This design was run with modified .lib files in place of the original ASAP7 PDK's. Gate delays, capacitances and power were changed (see the excerpt below), so these are not the results of the original ASAP7. The PDK's .lef, .gds and wire RC files are unchanged.

### src/rtl/alu_pkg.sv
// Shared definitions for the ALU command sequencer: opcodes, FSM states and the
// queued command entry layout.
package alu_pkg;

    localparam logic [3:0] ADD       = 4'h0;
    localparam logic [3:0] SUB       = 4'h1;
    localparam logic [3:0] SHL       = 4'h2;
    localparam logic [3:0] SHR       = 4'h3;
    localparam logic [3:0] AND       = 4'h4;
    localparam logic [3:0] OR        = 4'h5;
    localparam logic [3:0] XOR       = 4'h6;
    localparam logic [3:0] NOT       = 4'h7;
    localparam logic [3:0] DEC       = 4'h8;
    localparam logic [3:0] INC       = 4'h9;
    localparam logic [3:0] MODE_LAST = 4'h9;

    localparam int CMD_W = 37;

    typedef enum logic [1:0] {
        IDLE  = 2'd0,
        DRIVE = 2'd1,
        DONE  = 2'd2
    } state_t;

    typedef struct packed {
        logic        use_acc;
        logic [3:0]  mode;
        logic [15:0] a;
        logic [15:0] b;
    } cmd_entry_t;

    function automatic logic mode_is_legal(input logic [3:0] mode);
        return (mode <= MODE_LAST);
    endfunction

    // Only add/subtract produce a meaningful carry/borrow in bit 16.
    function automatic logic mode_has_carry(input logic [3:0] mode);
        return (mode == ADD) || (mode == SUB);
    endfunction

endpackage

### src/rtl/alu_cmd_seq_if.sv
// Bundle of command, ALU-operand and result channels of the sequencer.
// slave is the sequencer side, master is the producer/ALU/consumer side.
interface alu_cmd_seq_if #(parameter int W = 16);

    logic         cmd_valid;
    logic         cmd_ready;
    logic [3:0]   cmd_mode;
    logic [W-1:0] cmd_a;
    logic [W-1:0] cmd_b;
    logic         cmd_use_acc;

    logic [W-1:0] alu_a;
    logic [W-1:0] alu_b;
    logic [3:0]   alu_mode;
    logic [W:0]   alu_out;

    logic         res_valid;
    logic         res_ready;
    logic [W:0]   res_data;
    logic         res_zero;
    logic         res_carry;
    logic         res_illegal;

    modport master (
        output cmd_valid, cmd_mode, cmd_a, cmd_b, cmd_use_acc, alu_out, res_ready,
        input  cmd_ready, alu_a, alu_b, alu_mode, res_valid, res_data,
               res_zero, res_carry, res_illegal
    );

    modport slave (
        input  cmd_valid, cmd_mode, cmd_a, cmd_b, cmd_use_acc, alu_out, res_ready,
        output cmd_ready, alu_a, alu_b, alu_mode, res_valid, res_data,
               res_zero, res_carry, res_illegal
    );

endinterface

### src/rtl/alu_cmd_seq_cmd_fifo.sv
// Synchronous FIFO with full/empty flags and an occupancy count; head entry is
// presented combinationally on dout.
module cmd_fifo #(
    parameter  int WIDTH = 37,
    parameter  int DEPTH = 4,
    localparam int AW    = $clog2(DEPTH)
) (
    input  logic             clk,
    input  logic             rst_n,
    input  logic             push,
    input  logic             pop,
    input  logic [WIDTH-1:0] din,
    output logic [WIDTH-1:0] dout,
    output logic             full,
    output logic             empty,
    output logic [AW:0]      count
);

    localparam logic [AW:0] FULL_CNT = (AW+1)'(DEPTH);

    logic [WIDTH-1:0] mem_r [DEPTH];
    logic [AW-1:0]    wr_ptr_r;
    logic [AW-1:0]    rd_ptr_r;
    logic [AW:0]      count_r;
    logic             wr_en_s;
    logic             rd_en_s;

    assign wr_en_s = push && (count_r != FULL_CNT);
    assign rd_en_s = pop  && (count_r != (AW+1)'(0));

    // Pointer and occupancy bookkeeping
    always_ff @(posedge clk or negedge rst_n) begin
        if (!rst_n) begin
            wr_ptr_r <= AW'(0);
            rd_ptr_r <= AW'(0);
            count_r  <= (AW+1)'(0);
        end else begin
            if (wr_en_s) wr_ptr_r <= wr_ptr_r + AW'(1);
            if (rd_en_s) rd_ptr_r <= rd_ptr_r + AW'(1);
            case ({wr_en_s, rd_en_s})
                2'b10:   count_r <= count_r + (AW+1)'(1);
                2'b01:   count_r <= count_r - (AW+1)'(1);
                default: count_r <= count_r;
            endcase
        end
    end

    // Entry storage; contents are qualified by count so no reset is needed
    always_ff @(posedge clk) begin
        if (wr_en_s) mem_r[wr_ptr_r] <= din;
    end

    assign dout  = mem_r[rd_ptr_r];
    assign full  = (count_r == FULL_CNT);
    assign empty = (count_r == (AW+1)'(0));
    assign count = count_r;

endmodule

### src/rtl/alu_cmd_seq.sv
// Sequencer in front of the 16-bit combinational ALU: queues commands, issues
// them one at a time, captures result plus flags, optionally chains the result.
module alu_cmd_seq
    import alu_pkg::*;
#(
    parameter int DEPTH = 4,
    parameter int W     = 16
) (
    input logic         clk,
    input logic         rst_n,
    alu_cmd_seq_if.slave bus
);

    localparam int AW = $clog2(DEPTH);
    localparam logic [AW:0] FULL_CNT = (AW+1)'(DEPTH);

    cmd_entry_t    push_entry_s;
    cmd_entry_t    head_s;
    logic          fifo_full_s;
    logic          fifo_empty_s;
    logic [AW:0]   fifo_count_s;
    logic          push_s;
    logic          pop_s;
    logic          load_s;
    logic          capture_s;
    logic          release_s;

    state_t        state_r;
    state_t        state_next_s;

    logic [W-1:0]  alu_a_r;
    logic [W-1:0]  alu_b_r;
    logic [3:0]    alu_mode_r;
    logic [W-1:0]  acc_r;
    logic          res_valid_r;
    logic [W:0]    res_data_r;
    logic          res_zero_r;
    logic          res_carry_r;
    logic          res_illegal_r;

    assign push_entry_s = '{use_acc: bus.cmd_use_acc, mode: bus.cmd_mode,
                            a: bus.cmd_a, b: bus.cmd_b};
    assign push_s       = bus.cmd_valid && !fifo_full_s;

    cmd_fifo #(
        .WIDTH (CMD_W),
        .DEPTH (DEPTH)
    ) u_cmd_fifo (
        .clk   (clk),
        .rst_n (rst_n),
        .push  (push_s),
        .pop   (pop_s),
        .din   (push_entry_s),
        .dout  (head_s),
        .full  (fifo_full_s),
        .empty (fifo_empty_s),
        .count (fifo_count_s)
    );

    // FSM state register
    always_ff @(posedge clk or negedge rst_n) begin
        if (!rst_n) begin
            state_r <= IDLE;
        end else begin
            state_r <= state_next_s;
        end
    end

    // Next-state and control strobes; DONE may release and reload in one cycle
    always_comb begin
        state_next_s = state_r;
        pop_s        = 1'b0;
        load_s       = 1'b0;
        capture_s    = 1'b0;
        release_s    = 1'b0;
        case (state_r)
            IDLE: begin
                if (!fifo_empty_s) begin
                    pop_s        = 1'b1;
                    load_s       = 1'b1;
                    state_next_s = DRIVE;
                end else begin
                    state_next_s = IDLE;
                end
            end
            DRIVE: begin
                capture_s    = 1'b1;
                state_next_s = DONE;
            end
            DONE: begin
                if (bus.res_ready) begin
                    release_s = 1'b1;
                    if (!fifo_empty_s) begin
                        pop_s        = 1'b1;
                        load_s       = 1'b1;
                        state_next_s = DRIVE;
                    end else begin
                        state_next_s = IDLE;
                    end
                end else begin
                    state_next_s = DONE;
                end
            end
            default: begin
                state_next_s = IDLE;
            end
        endcase
    end

    // Operand/opcode registers driving the ALU; acc is already current at load
    always_ff @(posedge clk or negedge rst_n) begin
        if (!rst_n) begin
            alu_a_r    <= {W{1'b0}};
            alu_b_r    <= {W{1'b0}};
            alu_mode_r <= 4'h0;
        end else if (load_s) begin
            alu_a_r    <= head_s.use_acc ? acc_r : head_s.a;
            alu_b_r    <= head_s.b;
            alu_mode_r <= head_s.mode;
        end
    end

    // Result capture, status flags and accumulator update
    always_ff @(posedge clk or negedge rst_n) begin
        if (!rst_n) begin
            res_valid_r   <= 1'b0;
            res_data_r    <= {(W+1){1'b0}};
            res_zero_r    <= 1'b0;
            res_carry_r   <= 1'b0;
            res_illegal_r <= 1'b0;
            acc_r         <= {W{1'b0}};
        end else if (capture_s) begin
            res_valid_r <= 1'b1;
            if (mode_is_legal(alu_mode_r)) begin
                res_data_r    <= bus.alu_out;
                res_zero_r    <= (bus.alu_out[W-1:0] == {W{1'b0}});
                res_carry_r   <= mode_has_carry(alu_mode_r) & bus.alu_out[W];
                res_illegal_r <= 1'b0;
                acc_r         <= bus.alu_out[W-1:0];
            end else begin
                res_data_r    <= {(W+1){1'b0}};
                res_zero_r    <= 1'b1;
                res_carry_r   <= 1'b0;
                res_illegal_r <= 1'b1;
            end
        end else if (release_s) begin
            res_valid_r <= 1'b0;
        end
    end

    assign bus.cmd_ready   = (fifo_count_s != FULL_CNT);
    assign bus.alu_a       = alu_a_r;
    assign bus.alu_b       = alu_b_r;
    assign bus.alu_mode    = alu_mode_r;
    assign bus.res_valid   = res_valid_r;
    assign bus.res_data    = res_data_r;
    assign bus.res_zero    = res_zero_r;
    assign bus.res_carry   = res_carry_r;
    assign bus.res_illegal = res_illegal_r;

endmodule

### src/flat_wrapper.sv
// flat-port wrapper written by rule: the top's interface ports become plain ports
module alu_cmd_seq_flat import alu_pkg::*;
#(
    parameter int DEPTH = 4,
    parameter int W     = 16
)
  (clk, rst_n, bus_cmd_valid, bus_cmd_mode, bus_cmd_a, bus_cmd_b, bus_cmd_use_acc, bus_alu_out, bus_res_ready, bus_cmd_ready, bus_alu_a, bus_alu_b, bus_alu_mode, bus_res_valid, bus_res_data, bus_res_zero, bus_res_carry, bus_res_illegal);
  alu_cmd_seq_if #(.W(W)) bus_i ();
  input logic clk;
  input logic rst_n;
  input wire logic [$bits(bus_i.cmd_valid)-1:0] bus_cmd_valid;
  input wire logic [$bits(bus_i.cmd_mode)-1:0] bus_cmd_mode;
  input wire logic [$bits(bus_i.cmd_a)-1:0] bus_cmd_a;
  input wire logic [$bits(bus_i.cmd_b)-1:0] bus_cmd_b;
  input wire logic [$bits(bus_i.cmd_use_acc)-1:0] bus_cmd_use_acc;
  input wire logic [$bits(bus_i.alu_out)-1:0] bus_alu_out;
  input wire logic [$bits(bus_i.res_ready)-1:0] bus_res_ready;
  output wire logic [$bits(bus_i.cmd_ready)-1:0] bus_cmd_ready;
  output wire logic [$bits(bus_i.alu_a)-1:0] bus_alu_a;
  output wire logic [$bits(bus_i.alu_b)-1:0] bus_alu_b;
  output wire logic [$bits(bus_i.alu_mode)-1:0] bus_alu_mode;
  output wire logic [$bits(bus_i.res_valid)-1:0] bus_res_valid;
  output wire logic [$bits(bus_i.res_data)-1:0] bus_res_data;
  output wire logic [$bits(bus_i.res_zero)-1:0] bus_res_zero;
  output wire logic [$bits(bus_i.res_carry)-1:0] bus_res_carry;
  output wire logic [$bits(bus_i.res_illegal)-1:0] bus_res_illegal;
  assign bus_i.cmd_valid = bus_cmd_valid;
  assign bus_i.cmd_mode = bus_cmd_mode;
  assign bus_i.cmd_a = bus_cmd_a;
  assign bus_i.cmd_b = bus_cmd_b;
  assign bus_i.cmd_use_acc = bus_cmd_use_acc;
  assign bus_i.alu_out = bus_alu_out;
  assign bus_i.res_ready = bus_res_ready;
  assign bus_cmd_ready = bus_i.cmd_ready;
  assign bus_alu_a = bus_i.alu_a;
  assign bus_alu_b = bus_i.alu_b;
  assign bus_alu_mode = bus_i.alu_mode;
  assign bus_res_valid = bus_i.res_valid;
  assign bus_res_data = bus_i.res_data;
  assign bus_res_zero = bus_i.res_zero;
  assign bus_res_carry = bus_i.res_carry;
  assign bus_res_illegal = bus_i.res_illegal;
  alu_cmd_seq #(.DEPTH(DEPTH), .W(W)) u_core (.clk(clk), .rst_n(rst_n), .bus(bus_i));
endmodule
### config.mk
export PLATFORM = asap7
export DESIGN_NAME = alu_cmd_seq_flat
export DESIGN_NICKNAME = d
export VERILOG_FILES = /design/src/rtl/alu_pkg.sv /design/src/rtl/alu_cmd_seq_if.sv /design/src/rtl/alu_cmd_seq_cmd_fifo.sv /design/src/rtl/alu_cmd_seq.sv /design/src/flat_wrapper.sv
export SDC_FILE = /design/constraint.sdc
export NUM_CORES = 1
export LEC_CHECK = 0
export BUFFER_PORTS_ARGS = -buffer_cell BUFx4_ASAP7_75t_R
export CAP_MARGIN = 15
export CELL_PAD_IN_SITES_DETAIL_PLACEMENT = 2
export CELL_PAD_IN_SITES_GLOBAL_PLACEMENT = 2
export CORE_AREA = 1 1 22 22.2
export CORNER = TC
export DETAILED_ROUTE_END_ITERATION = 10
export DIE_AREA = 0 0 23 23.2
export PLACE_DENSITY_LB_ADDON = 0.08
export SLEW_MARGIN = 20
export SYNTH_ARGS = -nofsm -noshare
export SYNTH_HDL_FRONTEND = slang
export SYNTH_SLANG_ARGS = --single-unit
export TC_NLDM_LIB_FILES = /design/modified/asap7sc7p5t_AO_RVT_TT_nldm_211120.lib /design/modified/asap7sc7p5t_INVBUF_RVT_TT_nldm_220122.lib /design/modified/asap7sc7p5t_OA_RVT_TT_nldm_211120.lib /design/modified/asap7sc7p5t_SIMPLE_RVT_TT_nldm_211120.lib /design/modified/asap7sc7p5t_SEQ_RVT_TT_nldm_220123.lib
### constraint.sdc
# times in ps, capacitances in fF
create_clock -name clk -period 220 [get_ports clk]
set_clock_uncertainty 10 [all_clocks]
set_input_delay 44 -clock clk [delete_from_list [all_inputs] [get_ports clk]]
set_output_delay 44 -clock clk [all_outputs]
set_load 1 [all_outputs]
### asap7_excerpts/config.mk
# Excerpt of asap7/config.mk
# The design's config.mk overrides what is set with ?=.
export DONT_USE_CELLS          = *x1p*_ASAP7* *xp*_ASAP7*
export DONT_USE_CELLS          += SDF* ICG*
export PLACE_DENSITY ?= 0.60
export MIN_ROUTING_LAYER       ?= M2
export MIN_CLK_ROUTING_LAYER   ?= M4
export MAX_ROUTING_LAYER       ?= M7
### asap7_excerpts/tech.lef
# Excerpt of asap7/lef/asap7_tech_1x_201209.lef
LAYER M1
  TYPE ROUTING ;
  DIRECTION VERTICAL ;
  PITCH 0.036 ;
  WIDTH 0.018 ;
END M1
LAYER M2
  TYPE ROUTING ;
  DIRECTION HORIZONTAL ;
  WIDTH 0.018 ;
  PITCH 0.045 0.036 ;
END M2
LAYER M3
  TYPE ROUTING ;
  DIRECTION VERTICAL ;
  PITCH 0.036 ;
  WIDTH 0.018 ;
END M3
LAYER M4
  TYPE ROUTING ;
  DIRECTION HORIZONTAL ;
  PITCH 0.048 ;
  WIDTH 0.024 ;
END M4
LAYER M5
  TYPE ROUTING ;
  DIRECTION VERTICAL ;
  PITCH 0.048 ;
  WIDTH 0.024 ;
END M5
LAYER M6
  TYPE ROUTING ;
  DIRECTION HORIZONTAL ;
  PITCH 0.064 ;
  WIDTH 0.032 ;
END M6
LAYER M7
  TYPE ROUTING ;
  DIRECTION VERTICAL ;
  PITCH 0.064 ;
  WIDTH 0.032 ;
  TYPE ROUTING ;
  DIRECTION VERTICAL ;
END M7
# Excerpt of asap7/lef/asap7sc7p5t_28_R_1x_220121a.lef
SITE asap7sc7p5t
  CLASS CORE ;
  SIZE 0.054 BY 0.270 ;
END asap7sc7p5t
### asap7_excerpts/setRC.tcl
# Excerpt of asap7/setRC.tcl
# kohm/um and fF/um, for estimates until the routed wires are extracted.
set_layer_rc -layer M2 -resistance 4.62311E-02 -capacitance 1.84542E-01
set_layer_rc -layer M3 -resistance 3.63251E-02 -capacitance 1.53955E-01
set_layer_rc -layer M4 -resistance 2.03083E-02 -capacitance 1.89434E-01
set_layer_rc -layer M5 -resistance 1.93005E-02 -capacitance 1.71593E-01
set_layer_rc -layer M6 -resistance 1.18619E-02 -capacitance 1.76146E-01
set_layer_rc -layer M7 -resistance 1.25311E-02 -capacitance 1.47030E-01
set_wire_rc -signal -resistance 3.23151E-02 -capacitance 1.73323E-01
set_wire_rc -clock -resistance 5.13971E-02 -capacitance 1.44549E-01
### asap7_excerpts/modified/cells.lib
/* Modified .lib (not the original ASAP7 values) */
/* Excerpt of the modified library that the flow read. Cells: for some kinds of gate, the type with
   the most total area after synthesis (run 1). Some cells of the worst setup path after layout (run
   1) are included. Delay tables are given for some arcs of that path, cut to the rows and columns
   near its slews and loads. Where several tables fit an arc's edges, the slowest sets its delay;
   tables that set no delay on this path are left out. The other tables are samples, cut to their
   first index points. All files have the units and conditions of the first. Everything else is left
   out. */
/* /design/modified/asap7sc7p5t_AO_RVT_TT_nldm_211120.lib (modified) */
library (asap7sc7p5t_AO_RVT_TT_nldm_211120) {
  delay_model : table_lookup;
  capacitive_load_unit (1,ff);
  leakage_power_unit : "1pW";
  time_unit : "1ps";
  voltage_unit : "1V";
  nom_voltage : 0.7;
  lu_table_template (delay_template_7x7_x1) {
    variable_1 : input_net_transition;
    variable_2 : total_output_net_capacitance;
  }
  power_lut_template (power_template_7x7_x1) {
    variable_1 : input_transition_time;
    variable_2 : total_output_net_capacitance;
  }
  cell (AO21x1_ASAP7_75t_R) {
    area : 0.08748;
    leakage_power () {
      value : 180.786;
    }
    pin (Y) {
      direction : output;
      function : "(A1 * A2) + (B)";
      max_capacitance : 46.08;
      timing () {
        related_pin : "B";
        timing_sense : positive_unate;
        timing_type : combinational;
        when : "(!A1 * A2)";
        cell_rise (delay_template_7x7_x1) {
          index_1 ("5, 10, 20");
          index_2 ("0.72, 1.44");
          values ( \
            "9.76349, 11.9536", \
            "11.0154, 13.2098", \
            "13.1229, 15.324" \
          );
        }
      }
      internal_power () {
        related_pin : "B";
        when : "(!A1 * !A2)";
        rise_power (power_template_7x7_x1) {
          index_1 ("5, 10");
          index_2 ("0.72, 1.44");
          values ( \
            "0.0727718, 0.0756907", \
            "0.0697766, 0.0725306" \
          );
        }
      }
    }
    pin (A1) {
      direction : input;
      capacitance : 0.461501;
    }
    pin (A2) {
      direction : input;
      capacitance : 0.473117;
    }
    pin (B) {
      direction : input;
      capacitance : 0.473712;
    }
  }
}
/* /design/modified/asap7sc7p5t_INVBUF_RVT_TT_nldm_220122.lib (modified) */
library (asap7sc7p5t_INVBUF_RVT_TT_nldm_211120) {
  lu_table_template (delay_template_7x7_x1) {
    variable_1 : input_net_transition;
    variable_2 : total_output_net_capacitance;
  }
  cell (BUFx2_ASAP7_75t_R) {
    area : 0.0729;
    leakage_power () {
      value : 366.986;
    }
    pin (Y) {
      direction : output;
      function : "A";
      max_capacitance : 92.16;
    }
    pin (A) {
      direction : input;
      capacitance : 0.582364;
    }
  }
  cell (BUFx3_ASAP7_75t_R) {
    area : 0.08748;
    pin (Y) {
      direction : output;
      function : "A";
      max_capacitance : 92.16;
      timing () {
        related_pin : "A";
        timing_sense : positive_unate;
        timing_type : combinational;
        cell_fall (delay_template_7x7_x1) {
          index_1 ("20, 40, 80");
          index_2 ("1.44, 2.88");
          values ( \
            "14.7551, 16.2384", \
            "18.9132, 20.4736", \
            "24.6573, 26.3361" \
          );
        }
      }
    }
    pin (A) {
      direction : input;
      capacitance : 0.686253;
    }
  }
  cell (INVx1_ASAP7_75t_R) {
    area : 0.04374;
    leakage_power () {
      value : 94.1322;
    }
    pin (Y) {
      direction : output;
      function : "!A";
      max_capacitance : 46.08;
      timing () {
        related_pin : "A";
        timing_sense : negative_unate;
        timing_type : combinational;
        cell_rise (delay_template_7x7_x1) {
          index_1 ("5, 10");
          index_2 ("0.72, 1.44");
          values ( \
            "8.49579, 12.1047", \
            "10.7002, 14.2876" \
          );
        }
      }
    }
    pin (A) {
      direction : input;
      capacitance : 0.712917;
    }
  }
}
/* /design/modified/asap7sc7p5t_OA_RVT_TT_nldm_211120.lib (modified) */
library (asap7sc7p5t_OA_RVT_TT_nldm_211120) {
  lu_table_template (delay_template_7x7_x1) {
    variable_1 : input_net_transition;
    variable_2 : total_output_net_capacitance;
  }
  cell (OA211x2_ASAP7_75t_R) {
    area : 0.11664;
    leakage_power () {
      value : 315.308;
    }
    pin (Y) {
      direction : output;
      function : "(A1 * B * C) + (A2 * B * C)";
      max_capacitance : 92.16;
      timing () {
        related_pin : "A2";
        timing_sense : positive_unate;
        timing_type : combinational;
        cell_rise (delay_template_7x7_x1) {
          index_1 ("5, 10");
          index_2 ("2.88, 5.76, 11.52");
          values ( \
            "30.9388, 38.1197, 50.8035", \
            "32.3247, 39.498, 52.1879" \
          );
        }
      }
    }
    pin (A1) {
      direction : input;
      capacitance : 0.522258;
    }
    pin (A2) {
      direction : input;
      capacitance : 0.553092;
    }
    pin (B) {
      direction : input;
      capacitance : 0.421379;
    }
    pin (C) {
      direction : input;
      capacitance : 0.432766;
    }
  }
}
/* /design/modified/asap7sc7p5t_SIMPLE_RVT_TT_nldm_211120.lib (modified) */
library (asap7sc7p5t_SIMPLE_RVT_TT_nldm_211120) {
  lu_table_template (delay_template_7x7_x1) {
    variable_1 : input_net_transition;
    variable_2 : total_output_net_capacitance;
  }
  power_lut_template (power_template_7x7_x1) {
    variable_1 : input_transition_time;
    variable_2 : total_output_net_capacitance;
  }
  cell (AND3x1_ASAP7_75t_R) {
    area : 0.08748;
    leakage_power () {
      value : 251.9;
    }
    pin (Y) {
      direction : output;
      function : "(A * B * C)";
      max_capacitance : 46.08;
      timing () {
        related_pin : "C";
        timing_sense : positive_unate;
        timing_type : combinational;
        cell_rise (delay_template_7x7_x1) {
          index_1 ("5, 10");
          index_2 ("0.72, 1.44, 2.88");
          values ( \
            "24.6997, 28.6733, 35.5307", \
            "25.7415, 29.7083, 36.5571" \
          );
        }
      }
      internal_power () {
        related_pin : "C";
        rise_power (power_template_7x7_x1) {
          index_1 ("5, 10");
          index_2 ("0.72, 1.44");
          values ( \
            "0.0663434, 0.0692374", \
            "0.0641617, 0.0669231" \
          );
        }
      }
    }
    pin (A) {
      direction : input;
      capacitance : 0.595653;
    }
    pin (B) {
      direction : input;
      capacitance : 0.558545;
    }
    pin (C) {
      direction : input;
      capacitance : 0.557813;
    }
  }
  cell (NAND2x1_ASAP7_75t_R) {
    area : 0.08748;
    leakage_power () {
      value : 214.403;
    }
    pin (Y) {
      direction : output;
      function : "(!A) + (!B)";
      max_capacitance : 46.08;
    }
    pin (A) {
      direction : input;
      capacitance : 0.851557;
    }
    pin (B) {
      direction : input;
      capacitance : 0.851685;
    }
  }
  cell (NAND2x2_ASAP7_75t_R) {
    area : 0.1458;
    pin (Y) {
      direction : output;
      function : "(!A) + (!B)";
      max_capacitance : 92.16;
      timing () {
        related_pin : "A";
        timing_sense : negative_unate;
        timing_type : combinational;
        cell_rise (delay_template_7x7_x1) {
          index_1 ("5, 10");
          index_2 ("1.44, 2.88, 5.76");
          values ( \
            "8.96796, 11.6094, 16.5818", \
            "10.4413, 13.0467, 18.1743" \
          );
        }
      }
    }
    pin (A) {
      direction : input;
      capacitance : 1.65296;
    }
    pin (B) {
      direction : input;
      capacitance : 1.75399;
    }
  }
  cell (NOR2x1_ASAP7_75t_R) {
    area : 0.08748;
    leakage_power () {
      value : 149.354;
    }
    pin (Y) {
      direction : output;
      function : "(!A * !B)";
      max_capacitance : 46.08;
      timing () {
        related_pin : "A";
        timing_sense : negative_unate;
        timing_type : combinational;
        cell_rise (delay_template_7x7_x1) {
          index_1 ("5, 10");
          index_2 ("0.72, 1.44, 2.88");
          values ( \
            "9.68598, 12.614, 18.3823", \
            "11.2552, 14.2064, 20.0046" \
          );
        }
      }
    }
    pin (A) {
      direction : input;
      capacitance : 1.08147;
    }
    pin (B) {
      direction : input;
      capacitance : 1.09855;
    }
  }
  cell (OR5x1_ASAP7_75t_R) {
    area : 0.11664;
    leakage_power () {
      value : 157.485;
    }
    pin (Y) {
      direction : output;
      function : "(A) + (B) + (C) + (D) + (E)";
      max_capacitance : 46.08;
      timing () {
        related_pin : "A";
        timing_sense : positive_unate;
        timing_type : combinational;
        cell_rise (delay_template_7x7_x1) {
          index_1 ("5, 10, 20");
          index_2 ("0.72, 1.44");
          values ( \
            "15.0526, 17.998", \
            "16.6283, 19.5504", \
            "19.6401, 22.5403" \
          );
        }
      }
    }
    pin (A) {
      direction : input;
      capacitance : 0.573494;
    }
    pin (B) {
      direction : input;
      capacitance : 0.52133;
    }
    pin (C) {
      direction : input;
      capacitance : 0.519487;
    }
    pin (D) {
      direction : input;
      capacitance : 0.520186;
    }
    pin (E) {
      direction : input;
      capacitance : 0.561598;
    }
  }
  cell (TIEHIx1_ASAP7_75t_R) {
    area : 0.04374;
    leakage_power () {
      value : 1.48185;
    }
    pin (H) {
      direction : output;
      function : "1";
    }
  }
  cell (XNOR2x2_ASAP7_75t_R) {
    area : 0.16038;
    leakage_power () {
      value : 302.767;
    }
    pin (Y) {
      direction : output;
      function : "(A * B) + (!A * !B)";
      max_capacitance : 92.16;
      timing () {
        related_pin : "A";
        timing_sense : positive_unate;
        timing_type : combinational;
        when : "B";
        cell_rise (delay_template_7x7_x1) {
          index_1 ("5, 10, 20");
          index_2 ("1.44, 2.88");
          values ( \
            "15.4174, 18.0193", \
            "16.2303, 18.8319", \
            "17.8131, 20.4061" \
          );
        }
      }
    }
    pin (A) {
      direction : input;
      capacitance : 1.06019;
    }
    pin (B) {
      direction : input;
      capacitance : 1.02498;
    }
  }
}
/* /design/modified/asap7sc7p5t_SEQ_RVT_TT_nldm_220123.lib (modified) */
library (asap7sc7p5t_SEQ_RVT_TT_nldm_220123) {
  lu_table_template (delay_template_7x7) {
    variable_1 : input_net_transition;
    variable_2 : total_output_net_capacitance;
  }
  power_lut_template (passive_power_template_7x1) {
    variable_1 : input_transition_time;
  }
  cell (DFFASRHQNx1_ASAP7_75t_R) {
    area : 0.37908;
    pin (QN) {
      direction : output;
      function : "IQN";
      max_capacitance : 46.08;
      timing () {
        related_pin : "CLK";
        timing_sense : non_unate;
        timing_type : rising_edge;
        cell_fall (delay_template_7x7) {
          index_1 ("5, 10, 20");
          index_2 ("0.72, 1.44, 2.88, 5.76");
          values ( \
            "48.131, 53.4824, 61.8388, 74.1937", \
            "49.7056, 55.0693, 63.4298, 75.7845", \
            "52.7944, 58.1595, 66.5217, 78.8787" \
          );
        }
      }
    }
    pin (CLK) {
      direction : input;
      capacitance : 0.532334;
    }
    pin (D) {
      direction : input;
      capacitance : 0.645931;
    }
    pin (RESETN) {
      direction : input;
      capacitance : 0.850758;
    }
    pin (SETN) {
      direction : input;
      capacitance : 1.24137;
    }
    ff (IQN,IQNN) {
      clear : "!SETN";
      clocked_on : "CLK";
      next_state : "!D";
      preset : "!RESETN";
    }
  }
  cell (DFFHQNx1_ASAP7_75t_R) {
    area : 0.2916;
    leakage_power () {
      value : 489.34;
    }
    pin (QN) {
      direction : output;
      function : "IQN";
      max_capacitance : 46.08;
    }
    pin (CLK) {
      direction : input;
      capacitance : 0.545946;
      internal_power () {
        when : "(!D * !QN)";
        fall_power (passive_power_template_7x1) {
          index_1 ("5, 10");
          values ( \
            "0.59679, 0.593221" \
          );
        }
      }
    }
    pin (D) {
      direction : input;
      capacitance : 0.642645;
    }
    ff (IQN,IQNN) {
      clocked_on : "CLK";
      next_state : "!D";
    }
  }
}
(results with the modified .lib)
Use of the excerpt's cells after synthesis (run 1)
- cells by type (cell ; number ; area of all instances (um2)):
    DFFHQNx1 ; 148 ; 43.157
    DFFASRHQNx1 ; 82 ; 31.085
    AO21x1 ; 167 ; 14.609
    AND3x1 ; 150 ; 13.122
    OA211x2 ; 93 ; 10.848
    NAND2x1 ; 113 ; 9.885
    INVx1 ; 214 ; 9.360
    BUFx2 ; 77 ; 5.613
    OR5x1 ; 18 ; 2.100
    NOR2x1 ; 17 ; 1.487
    XNOR2x2 ; 6 ; 0.962
    BUFx3 ; 4 ; 0.350
    TIEHIx1 ; 1 ; 0.044
    types not in the excerpt (19) ; 89 ; 9.842
    all cells ; 1179 ; 152.463

Cell delays on the worst setup path of the routed design (run 1)
With extracted wires. A load is pins plus wire; the timer also models wire resistance, so a delay can differ from the table's value at that load.
- path kind: flip-flop to flip-flop
- clock arrival at the launching flip-flop: 68.9 ps
- arcs (cell ; pins ; transitions ; input wire delay (ps) ; input transition (ps) ; fanout ; load capacitance (fF) ; cell delay (ps)):
    DFFASRHQNx1 ; CLK -> QN ; rise -> fall ; 0.0 ; 13.1 ; 2 ; 1.52 ; 56.5
    BUFx3 ; A -> Y ; fall -> fall ; 0.1 ; 26.0 ; 2 ; 2.52 ; 17.1
    NAND2x2 ; A -> Y ; fall -> rise ; 0.2 ; 7.4 ; 2 ; 1.58 ; 9.9
    BUFx3 ; A -> Y ; rise -> rise ; 0.1 ; 11.8 ; 3 ; 2.70 ; 13.0
    OA211x2 ; A2 -> Y ; rise -> rise ; 0.6 ; 8.7 ; 3 ; 4.79 ; 36.1
    BUFx3 ; A -> Y ; rise -> rise ; 1.3 ; 31.6 ; 5 ; 14.02 ; 26.6
    BUFx6f ; A -> Y ; rise -> rise ; 2.7 ; 33.2 ; 5 ; 3.89 ; 15.9
    AND3x1 ; C -> Y ; rise -> rise ; 0.4 ; 7.4 ; 1 ; 0.76 ; 25.4
    AO21x1 ; B -> Y ; rise -> rise ; 0.1 ; 13.8 ; 1 ; 0.97 ; 12.5
- data arrival time: 287.6 ps
- required time: 263.3 ps
- setup slack: -24.3 ps

(results with the modified .lib)
==> impl_metrics.ini, run 1 <==
[run_status]
status = complete, but fails checks
violations = negative setup slack

[yosys]
synth.area.top_cells = DFFHQNx1 28%, DFFASRHQNx1 20%, AO21x1 9.6%, AND3x1 8.6%, OA211x2 7.1%
syn-mean-instance-area_um2 = 0.129
synthCells = 1179
syn_area_um2 = 152
ys_seq_area_share_pct = 48.7
yosys.area.top_type = DFFHQNx1
synth_top_area_share_pct = 28.3
synthDistinctLibCells = 32
ys_warn_count = 1
ys_ff_latch = 230

[cells_and_area]
area_delta_synth_final_pct = 33.2
drive_above_1_share_pct = 36.9
final_cell_mix = 197 x INVx1, 167 x AO21x1, 148 x AND3x1, 148 x DFFHQNx1, 94 x BUFx2
finish.instance_area_um2 = 203
multi_input_area_um2 = 63.2
final_nets = 1611
fillers = 2783
fin_cells = 1731
final_common_cell = INVx1
diodes = 0
register_area_um2 = 74.2

[worst_setup_path]
setup.worst_path.end_class = register
cp_top_family = buffers and inverters
endpoint = u_core.u_cmd_fifo.mem_r[3][19]
cp_num_buf_inv = 4
max_stage_delay_ps = 56
cp-startpoint = u_core.u_cmd_fifo.count[0]
r2r_start = u_core.u_cmd_fifo.count[0]
r2r_end = u_core.u_cmd_fifo.mem_r[3][19]
worstPathCellList = BUFx3 > NAND2x2 > BUFx3 > OA211x2 > BUFx3 > BUFx6f > AND3x1 > AO21x1
cp_max_fo = 5
crit_path_frequent_cell = BUFx3
path_depth = 8
critPathLaunchType = register
slowest_stage = DFFASRHQNx1
r2r_setup_slack_ps = -24
cp_data_arrival_time_ps = 288
rr_worst_depth = 8
crit_type = register to register
worstPathRequired_ps = 263

[sta]
max_freq_ghz = 4.09
fin_ws_ps = -24.3
layout_min_cycle_time_ps = 244
hold_ws_ps = 6.15
rsz0062_at_grt = true
setup_viol = 188
drv_slew = 0
final_hold_viol_count = 0
max-slew-margin-rel_pct = 59.0
worstMarginPinSlew_ps = 131
setup_tns_ps = -3057
finalCritPeriodShare_pct = 111

[placed_design]
placed_area_um2 = 174
io_buffers = 115
dp_slack_ps = -25.5
placedCellCount = 1515
gp_congestion = 0.549
dp_hpwl_mm = 2.86

[clock_tree]
cts_buffer_depth = 3
clk_pin_slew_worst_paths_ps = 13
clockRootBuffer = BUFx4
cts_tree = done
insertion_delay_ps = 69
numCtsBuffers = 29
htree_num_levels = 1
cts_sinks = 230

[die]
coreArea_um2 = 441
row_count = 78
die-height_um = 23.2
fp.dieArea_um2 = 534
die_x_um = 23
initial_core_util_pct = 34.6
io_pins = 116

[grt]
grt_usage_pct = 10.2
gr-total-overflow = 0
grt_pass1_vias = 11400
grt_pass1_wl_mm = 6.80
grt_max_degree = 78

[drt]
wirelength_mm = 4.74
m3_length_mm = 2.28
drtPass1Iterations = 4
drc = 0
viasPerCell = 7.04
wl_per_cell_um = 2.74
vias = 12200
first_iter_violations = 324
wl_m4_um = 282
wl_m2_mm = 2.09
ant_nets = 0

[power_and_ir_drop]
pwr-share-comb_pct = 52.7
p_int_w = 0.00530
p_leak_nw = 400
clkPwrFrac_pct = 13.7
vdd_drop_max_v = 0.0120
sequentialPowerShare_pct = 33.6
p_per_area_nw_per_um2 = 40300
p_sw_share_pct = 35.2
netSwitchingPower_w = 0.00288

[min_path]
worstHoldPathType = input pin to asynchronous set/reset pin

[run]
cap_violations = 0
## power groups by stage
stage               clock (W)  sequential (W)  combinational, W
floorplan                   0         0.00272           0.00265
global placement            0         0.00276           0.00346
detailed placement          0         0.00277           0.00348
CTS                   0.00113         0.00273           0.00400
global route          0.00118         0.00278           0.00452
finish                0.00112         0.00275           0.00431
## worst min-delay path, delay by kind of cell
family / cells / cell delay [ps]
buffers and inverters: 5 / 62
## layout make-up
class | instances | area share [%]
sequential | 230 | 36.6
tie | 82 | 1.77
multi-input combinational | 643 | 31.1
timing repair buffer | 351 | 20.1
clock inverter | 3 | 0.108
inverter | 216 | 4.85
clock buffer | 50 | 3.28
tap | 156 | 2.24
## how the worst min path moves through the flow
stage | start | end | cells after the start
after floorplan | rst_n | u_core.acc_r[0] | 0
after global placement | rst_n | u_core.bus.alu_b[10] | 1
after detailed placement | rst_n | u_core.bus.alu_b[10] | 1
after CTS | bus_res_ready | u_core.state_r[1] | 4
after global routing | bus_alu_out[8] | u_core.bus.res_data[8] | 4
final | rst_n | u_core.acc_r[3] | 5
## what timing repair did
| action | 4_1_cts | 5_1_grt |
|---|---|---|
| pin swaps | 74 | 51 |
| cloned | 27 | 7 |
| hold buffers | 76 | 4 |
| endpoints found under the hold margin | 212 | 4 |
| endpoints found under the setup margin | 202 | 252 |
| gates resized for setup | 137 | 118 |
| setup buffers | 40 | 27 |
## cells in the mapped netlist (all sizes together)
master     instances
XNOR2              6
OAI21              2
OR5               18
TIEHI              1
NOR2              17
AO22              17
OA21              24
DFFASRHQN         82
OA211             93
AND5               1
BUF               89
AND3             151
NAND2            113
AOI21              1
OR2                3
DFFHQN           148
AND2               1
INV              216
OR3               22
OA22               1
OR4                3
XOR2               1
NAND3              1
AO21             167
AOI22              1
## metrics by stage
step	util, %	total power, W
finish	46.0	0.00818
global route	46.0	0.00848
CTS	44.8	0.00787
detailed placement	39.4	0.00624
global placement	39.4	0.00622
floorplan	-	0.00537
## cell families (layout without fill, tap and decap cells)
group                     count (synthesis)  after routing  synth area share [%]
other                                     1             82                0.0287
and+or+nand+nor                         330            330                  19.4
xor gates and xnor gates                  7              7                 0.736
buffers and inverters                   305            620                  11.0
AOI/OAI and AO/OA                       306            306                  20.2
DFF                                     230            230                  48.7
## layer usage
metal / vias to the layer above / GRT usage, % / part of all wire, %
M7: - / 0 / 0
M6: 0 / 0 / 0
M5: 0 / 1.65 / 1.8
M4: 79 / 1.86 / 5.9
M3: 473 / 20.9 / 48
M2: 7068 / 25.4 / 44
M1: 4572 / - / -
## flip-flops by register name, summed over array words and instances, names as in the netlist
signal / cells
u_core.u_cmd_fifo.wr_ptr_r: 2
u_core.bus.alu_mode: 4
u_core.bus.res_data: 17
u_core.bus.res_zero: 1
u_core.state_r: 2
u_core.u_cmd_fifo.mem_r: 148
u_core.bus.res_valid: 1
u_core.bus.res_carry: 1
u_core.bus.res_illegal: 1
u_core.u_cmd_fifo.rd_ptr_r: 2
u_core.bus.alu_b: 16
u_core.bus.alu_a: 16
u_core.u_cmd_fifo.count: 3
u_core.acc_r: 16
Note: power is estimated with default switching activity, not from simulation.
==> run 2, diff against run 1 <==
MAX_ROUTING_LAYER = M5   (was default)
(results with the modified .lib)
==> impl_metrics.ini, run 2 (synthesis results as in run 1) <==
[run_status]
status = complete, but fails checks
violations = negative setup slack

[power_and_ir_drop]
power.total_w = 0.00826
p_leak_nw = 412
p_per_area_nw_per_um2 = 40400
vdd_drop_max_v = 0.0103

[die]
initial_core_util_pct = 34.6
coreArea_um2 = 441
die-height_um = 23.2
die_x_um = 23
fp.dieArea_um2 = 534
row_count = 78
io_pins = 116

[worst_setup_path]
setup.worst_path.end_class = register
worstPathCellList = BUFx3 > NAND2x2 > BUFx3 > OA211x2 > BUFx3 > BUFx12f > BUFx12f > AND3x1 > AO21x1
crit_type = register to register
crit_path_frequent_cell = BUFx3
path_depth = 9
critPathLaunchType = register
rr_worst_depth = 9
cp_max_fo = 8
cp_num_buf_inv = 5
slowest_stage = DFFASRHQNx1
max_stage_delay_ps = 58
cp_data_arrival_time_ps = 289
worstPathRequired_ps = 264
cp_top_family = buffers and inverters

[grt]
grt_pass1_wl_mm = 6.94
grt_usage_pct = 13.7
grt_max_degree = 52
gr-total-overflow = 0
grt_pass1_vias = 11500

[drt]
drtPass1Iterations = 4
wl_per_cell_um = 2.79
wirelength_mm = 4.86
vias = 12300
drc = 0
first_iter_violations = 131
viasPerCell = 7.06
ant_nets = 0

[cells_and_area]
area_delta_synth_final_pct = 34.1
final_nets = 1617
largest-register = u_core.u_cmd_fifo.mem_r
final_common_cell = INVx1
fin_cells = 1738
finish.utilization_pct = 46.3
diodes = 0
final_cell_mix = 194 x INVx1, 167 x AO21x1, 149 x AND3x1
largest_reg_flops = 148
drive_above_1_share_pct = 37.2

[sta]
layout_min_cycle_time_ps = 245
max_freq_ghz = 4.08
worstMarginPinSlew_ps = 144
rsz0062_at_grt = true
setup_viol = 190
max-slew-margin-rel_pct = 54.9
final_hold_viol_count = 0
fin_ws_ps = -25.2
finalCritPeriodShare_pct = 111
drv_slew = 0

[clock_tree]
clockRootBuffer = BUFx4
numCtsBuffers = 29
clk_pin_slew_worst_paths_ps = 12
cts_sinks = 230
htree_num_levels = 1
insertion_delay_ps = 69
cts_buffer_depth = 3
cts_tree = done

[placed_design]
dp_hpwl_mm = 2.84
dp_slack_ps = -26.9
io_buffers = 115
placedCellCount = 1517
gp_congestion = 0.593

[min_path]
worstHoldPathType = input pin to register
min_path_cells = 4

[run]
cap_violations = 0
==> run 2: changes by cell type in the layout (fill, tap and decap cells not counted), sizes merged <==
| cell | before | now |
|---|---|---|
| BUF | 401 | 410 |
| INV | 219 | 217 |
==> run 2: worst register-to-register path, stage delays in order, from the launching register on <==
cell and delay (ps):
DFFASRHQNx1 58, BUFx3 19, NAND2x2 9, BUFx3 13
OA211x2 31, BUFx3 15, BUFx12f 12, BUFx12f 27
AND3x1 28, AO21x1 13
==> run 2: final cells by class <==
type	count	area (um^2)
sequential	230	74.2
clock buffer	53	7.10
timing repair buffer	357	41.9
multi-input combinational	643	63.1
tie	82	3.59
fill	2857	237
tap	156	4.55
clock inverter	1	0.0729
inverter	216	9.90
==> run 2: per-layer routing <==
layer  up-vias  global-route usage, %  routed length, um
M4          88                   1.82                292
M5           0                   1.76                 94
M6           0                      -                  0
M3         515                   21.9               2400
M1        4585                      -                  -
M2        7082                   25.4               2070
M7           -                      -                  0
==> run 2: timing repair <==
item	4_1_cts	5_1_grt
setup endpoints to repair	189	243
pin swaps	59	67
gates cloned	26	9
resized for setup	165	98
setup buffers	47	18
endpoints found under the hold margin	214	1
hold buffers	76	1
==> run 2: worst paths after layout <==
kind                                                  end                     startpoint  slack (ps)
hold reg to reg             u_core.u_cmd_fifo.mem_r[3][9]  u_core.u_cmd_fifo.mem_r[3][9]          48
setup / recovery           u_core.u_cmd_fifo.mem_r[0][17]     u_core.u_cmd_fifo.count[0]         -25
setup reg to reg           u_core.u_cmd_fifo.mem_r[0][17]     u_core.u_cmd_fifo.count[0]         -25
max in group asynchronous             u_core.bus.alu_a[2]                          rst_n         125
hold / removal                     u_core.bus.res_data[0]                 bus_alu_out[0]           6
min in group asynchronous   u_core.u_cmd_fifo.wr_ptr_r[0]                          rst_n          11
==> run 2: through the flow <==
| stage | setup TNS [ps] | hold WS [ps] | cell area (um^2) |
|---|---|---|---|
| 2_1_floorplan | -519 | 14.5 | 157 |
| 3_3_place_gp | -831 | 40.1 | 174 |
| 3_5_place_dp | -885 | 40.4 | 174 |
| 4_1_cts | -2387 | 0.280 | 200 |
| 5_1_grt | -4160 | -0.196 | 204 |
| 6_report | -3241 | 5.83 | 204 |
==> run 2: report_power, final <==
part	leakage (nW)	internal (W)	switching (W)
logic	285	0.00232	0.00204
clock network	24.4	0.000649	0.000507
registers	103	0.00239	0.000348
total	412	0.00536	0.00290
==> run 3, diff against run 2 <==
--- a/constraint.sdc
+++ b/constraint.sdc
@@ -4,3 +4,3 @@
 set_input_delay 44 -clock clk [delete_from_list [all_inputs] [get_ports clk]]
 set_output_delay 44 -clock clk [all_outputs]
-set_load 1 [all_outputs]
+set_load 0.5 [all_outputs]
(results with the modified .lib)
==> impl_metrics.ini, run 3 (synthesis results as in run 1) <==
[run_status]
status = complete, but fails checks
violations = negative setup slack

[clock_tree]
insertion_delay_ps = 70
cts_buffer_depth = 3
htree_num_levels = 1
clk_pin_slew_worst_paths_ps = 11
clockRootBuffer = BUFx4
cts_sinks = 230
numCtsBuffers = 30
cts_tree = done

[drt]
viasPerCell = 6.99
first_iter_violations = 252
wl_m4_um = 222
ant_nets = 0
vias = 12200
drtPass1Iterations = 4
drc = 0
highest_layer = M5
wl_m2_mm = 2.07
wirelength_mm = 4.72
m3_length_mm = 2.31
wl_per_cell_um = 2.71

[worst_setup_path]
slowest_stage = DFFASRHQNx1
rr_worst_depth = 6
r2r_setup_slack_ps = -28
r2r_end = u_core.bus.alu_a[14]
crit_type = register to register
critPathLaunchType = register
r2r_start = u_core.u_cmd_fifo.rd_ptr_r[1]
cp_max_fo = 23
worstPathRequired_ps = 270
worstPathCellList = BUFx3 > BUFx6f > NAND2x1 > OA211x2 > OR5x1 > OA211x2
setup.worst_path.end_class = register
cp_data_arrival_time_ps = 298
crit_path_frequent_cell = OA211x2
max_stage_delay_ps = 54

[grt]
grt_pass1_vias = 11100
gr-total-overflow = 0
grt_usage_pct = 12.7
grt_max_degree = 78
grt_pass1_wl_mm = 6.54

[die]
io_pins = 116
row_count = 78
die-height_um = 23.2
initial_core_util_pct = 34.6
fp.dieArea_um2 = 534
die_x_um = 23
coreArea_um2 = 441

[min_path]
worstHoldStart = bus_alu_out[16]
worstHoldPathType = input pin to register
holdPathEnd = u_core.bus.res_data[16]
min_path_cells = 4

[cells_and_area]
drive_above_1_share_pct = 35.6
largest_reg_flops = 148
final_common_cell = INVx1
diodes = 0
area_delta_synth_final_pct = 33.7
largest-register = u_core.u_cmd_fifo.mem_r
final_nets = 1622
final_cell_mix = 204 x INVx1, 167 x AO21x1, 150 x AND3x1
finish.utilization_pct = 46.2
fin_cells = 1744

[sta]
max-slew-margin-rel_pct = 63.1
drv_slew = 0
rsz0062_at_grt = true
layout_min_cycle_time_ps = 248
finalCritPeriodShare_pct = 113
worstMarginPinSlew_ps = 118
max_freq_ghz = 4.03
setup_viol = 190
final_hold_viol_count = 0
hold_ws_ps = 5.64
fin_ws_ps = -28.2

[placed_design]
placedCellCount = 1513
dp_slack_ps = -24.1
dp_hpwl_mm = 2.82
io_buffers = 115
gp_congestion = 0.595

[power_and_ir_drop]
p_leak_nw = 411
p_per_area_nw_per_um2 = 40000
vdd_drop_max_v = 0.0108
power.total_w = 0.00816

[run]
cap_violations = 0
run 3: cell count changes in the layout (fill, tap and decap cells not counted), moves of 4 or more:
cell | before | now
BUFx4f | 29 | 21
BUFx5 | 14 | 22
INVx2 | 17 | 8
NAND2x2 | 22 | 6
BUFx12f | 27 | 31
NAND2x1 | 91 | 107
INVx1 | 194 | 204
run 3: layout make-up:
cell class	instances	area [um^2]
Clock buffer	53	7.17
Clock inverter	3	0.467
Multi-Input combinational cell	643	62.0
Timing Repair Buffer	361	42.1
Inverter	216	9.75
Sequential cell	230	74.2
Tap cell	156	4.55
Fill cell	2806	237
Tie cell	82	3.59
run 3: worst max path at each step:
stage,startpoint,to,slack [ps],cells after the start
after global routing,u_core.u_cmd_fifo.rd_ptr_r[1],u_core.bus.alu_a[14],-32,6
after CTS,u_core.u_cmd_fifo.rd_ptr_r[1],u_core.bus.alu_a[2],-25,6
after floorplan,u_core.u_cmd_fifo.rd_ptr_r[0],u_core.bus.alu_a[10],-23,5
after global placement,u_core.u_cmd_fifo.rd_ptr_r[0],u_core.bus.alu_a[14],-22,5
final,u_core.u_cmd_fifo.rd_ptr_r[1],u_core.bus.alu_a[14],-28,6
after detailed placement,u_core.u_cmd_fifo.rd_ptr_r[0],u_core.bus.alu_a[14],-24,5
run 3: timing repair:
action                                  CTS  global route
setup buffers                            31            39
endpoints found under the hold margin   210             1
endpoints found under the setup margin  206           225
gates resized for setup                  92           113
cloned                                   12            19
pin swaps                                51            56
hold buffers                             77             1
run 3: metrics by stage:
step	cell area (um^2)	TNS, ps
2_1_floorplan	157	-520
3_3_place_gp	174	-1066
3_5_place_dp	174	-1370
4_1_cts	194	-1233
5_1_grt	204	-3502
6_report	204	-2473
run 3: power by group:
group / internal [W] / switching [W]
clock: 0.000661 / 0.000518
sequential: 0.00239 / 0.000327
combinational: 0.00229 / 0.00197
total: 0.00535 / 0.00281
run 3: layer usage:
metal	global-route usage [%]	vias to the layer above
M3	20.0	470
M5	1.74	0
M1	-	4596
M6	-	0
M2	24.0	7030
M7	-	-
M4	1.70	87
run 3: worst max-delay path, delay by kind of cell, from the launching register on:
family | cells | cell delay, ps
simple gates | 2 | 55
buf+inv | 2 | 39
flops | 1 | 54
compound gates | 2 | 76
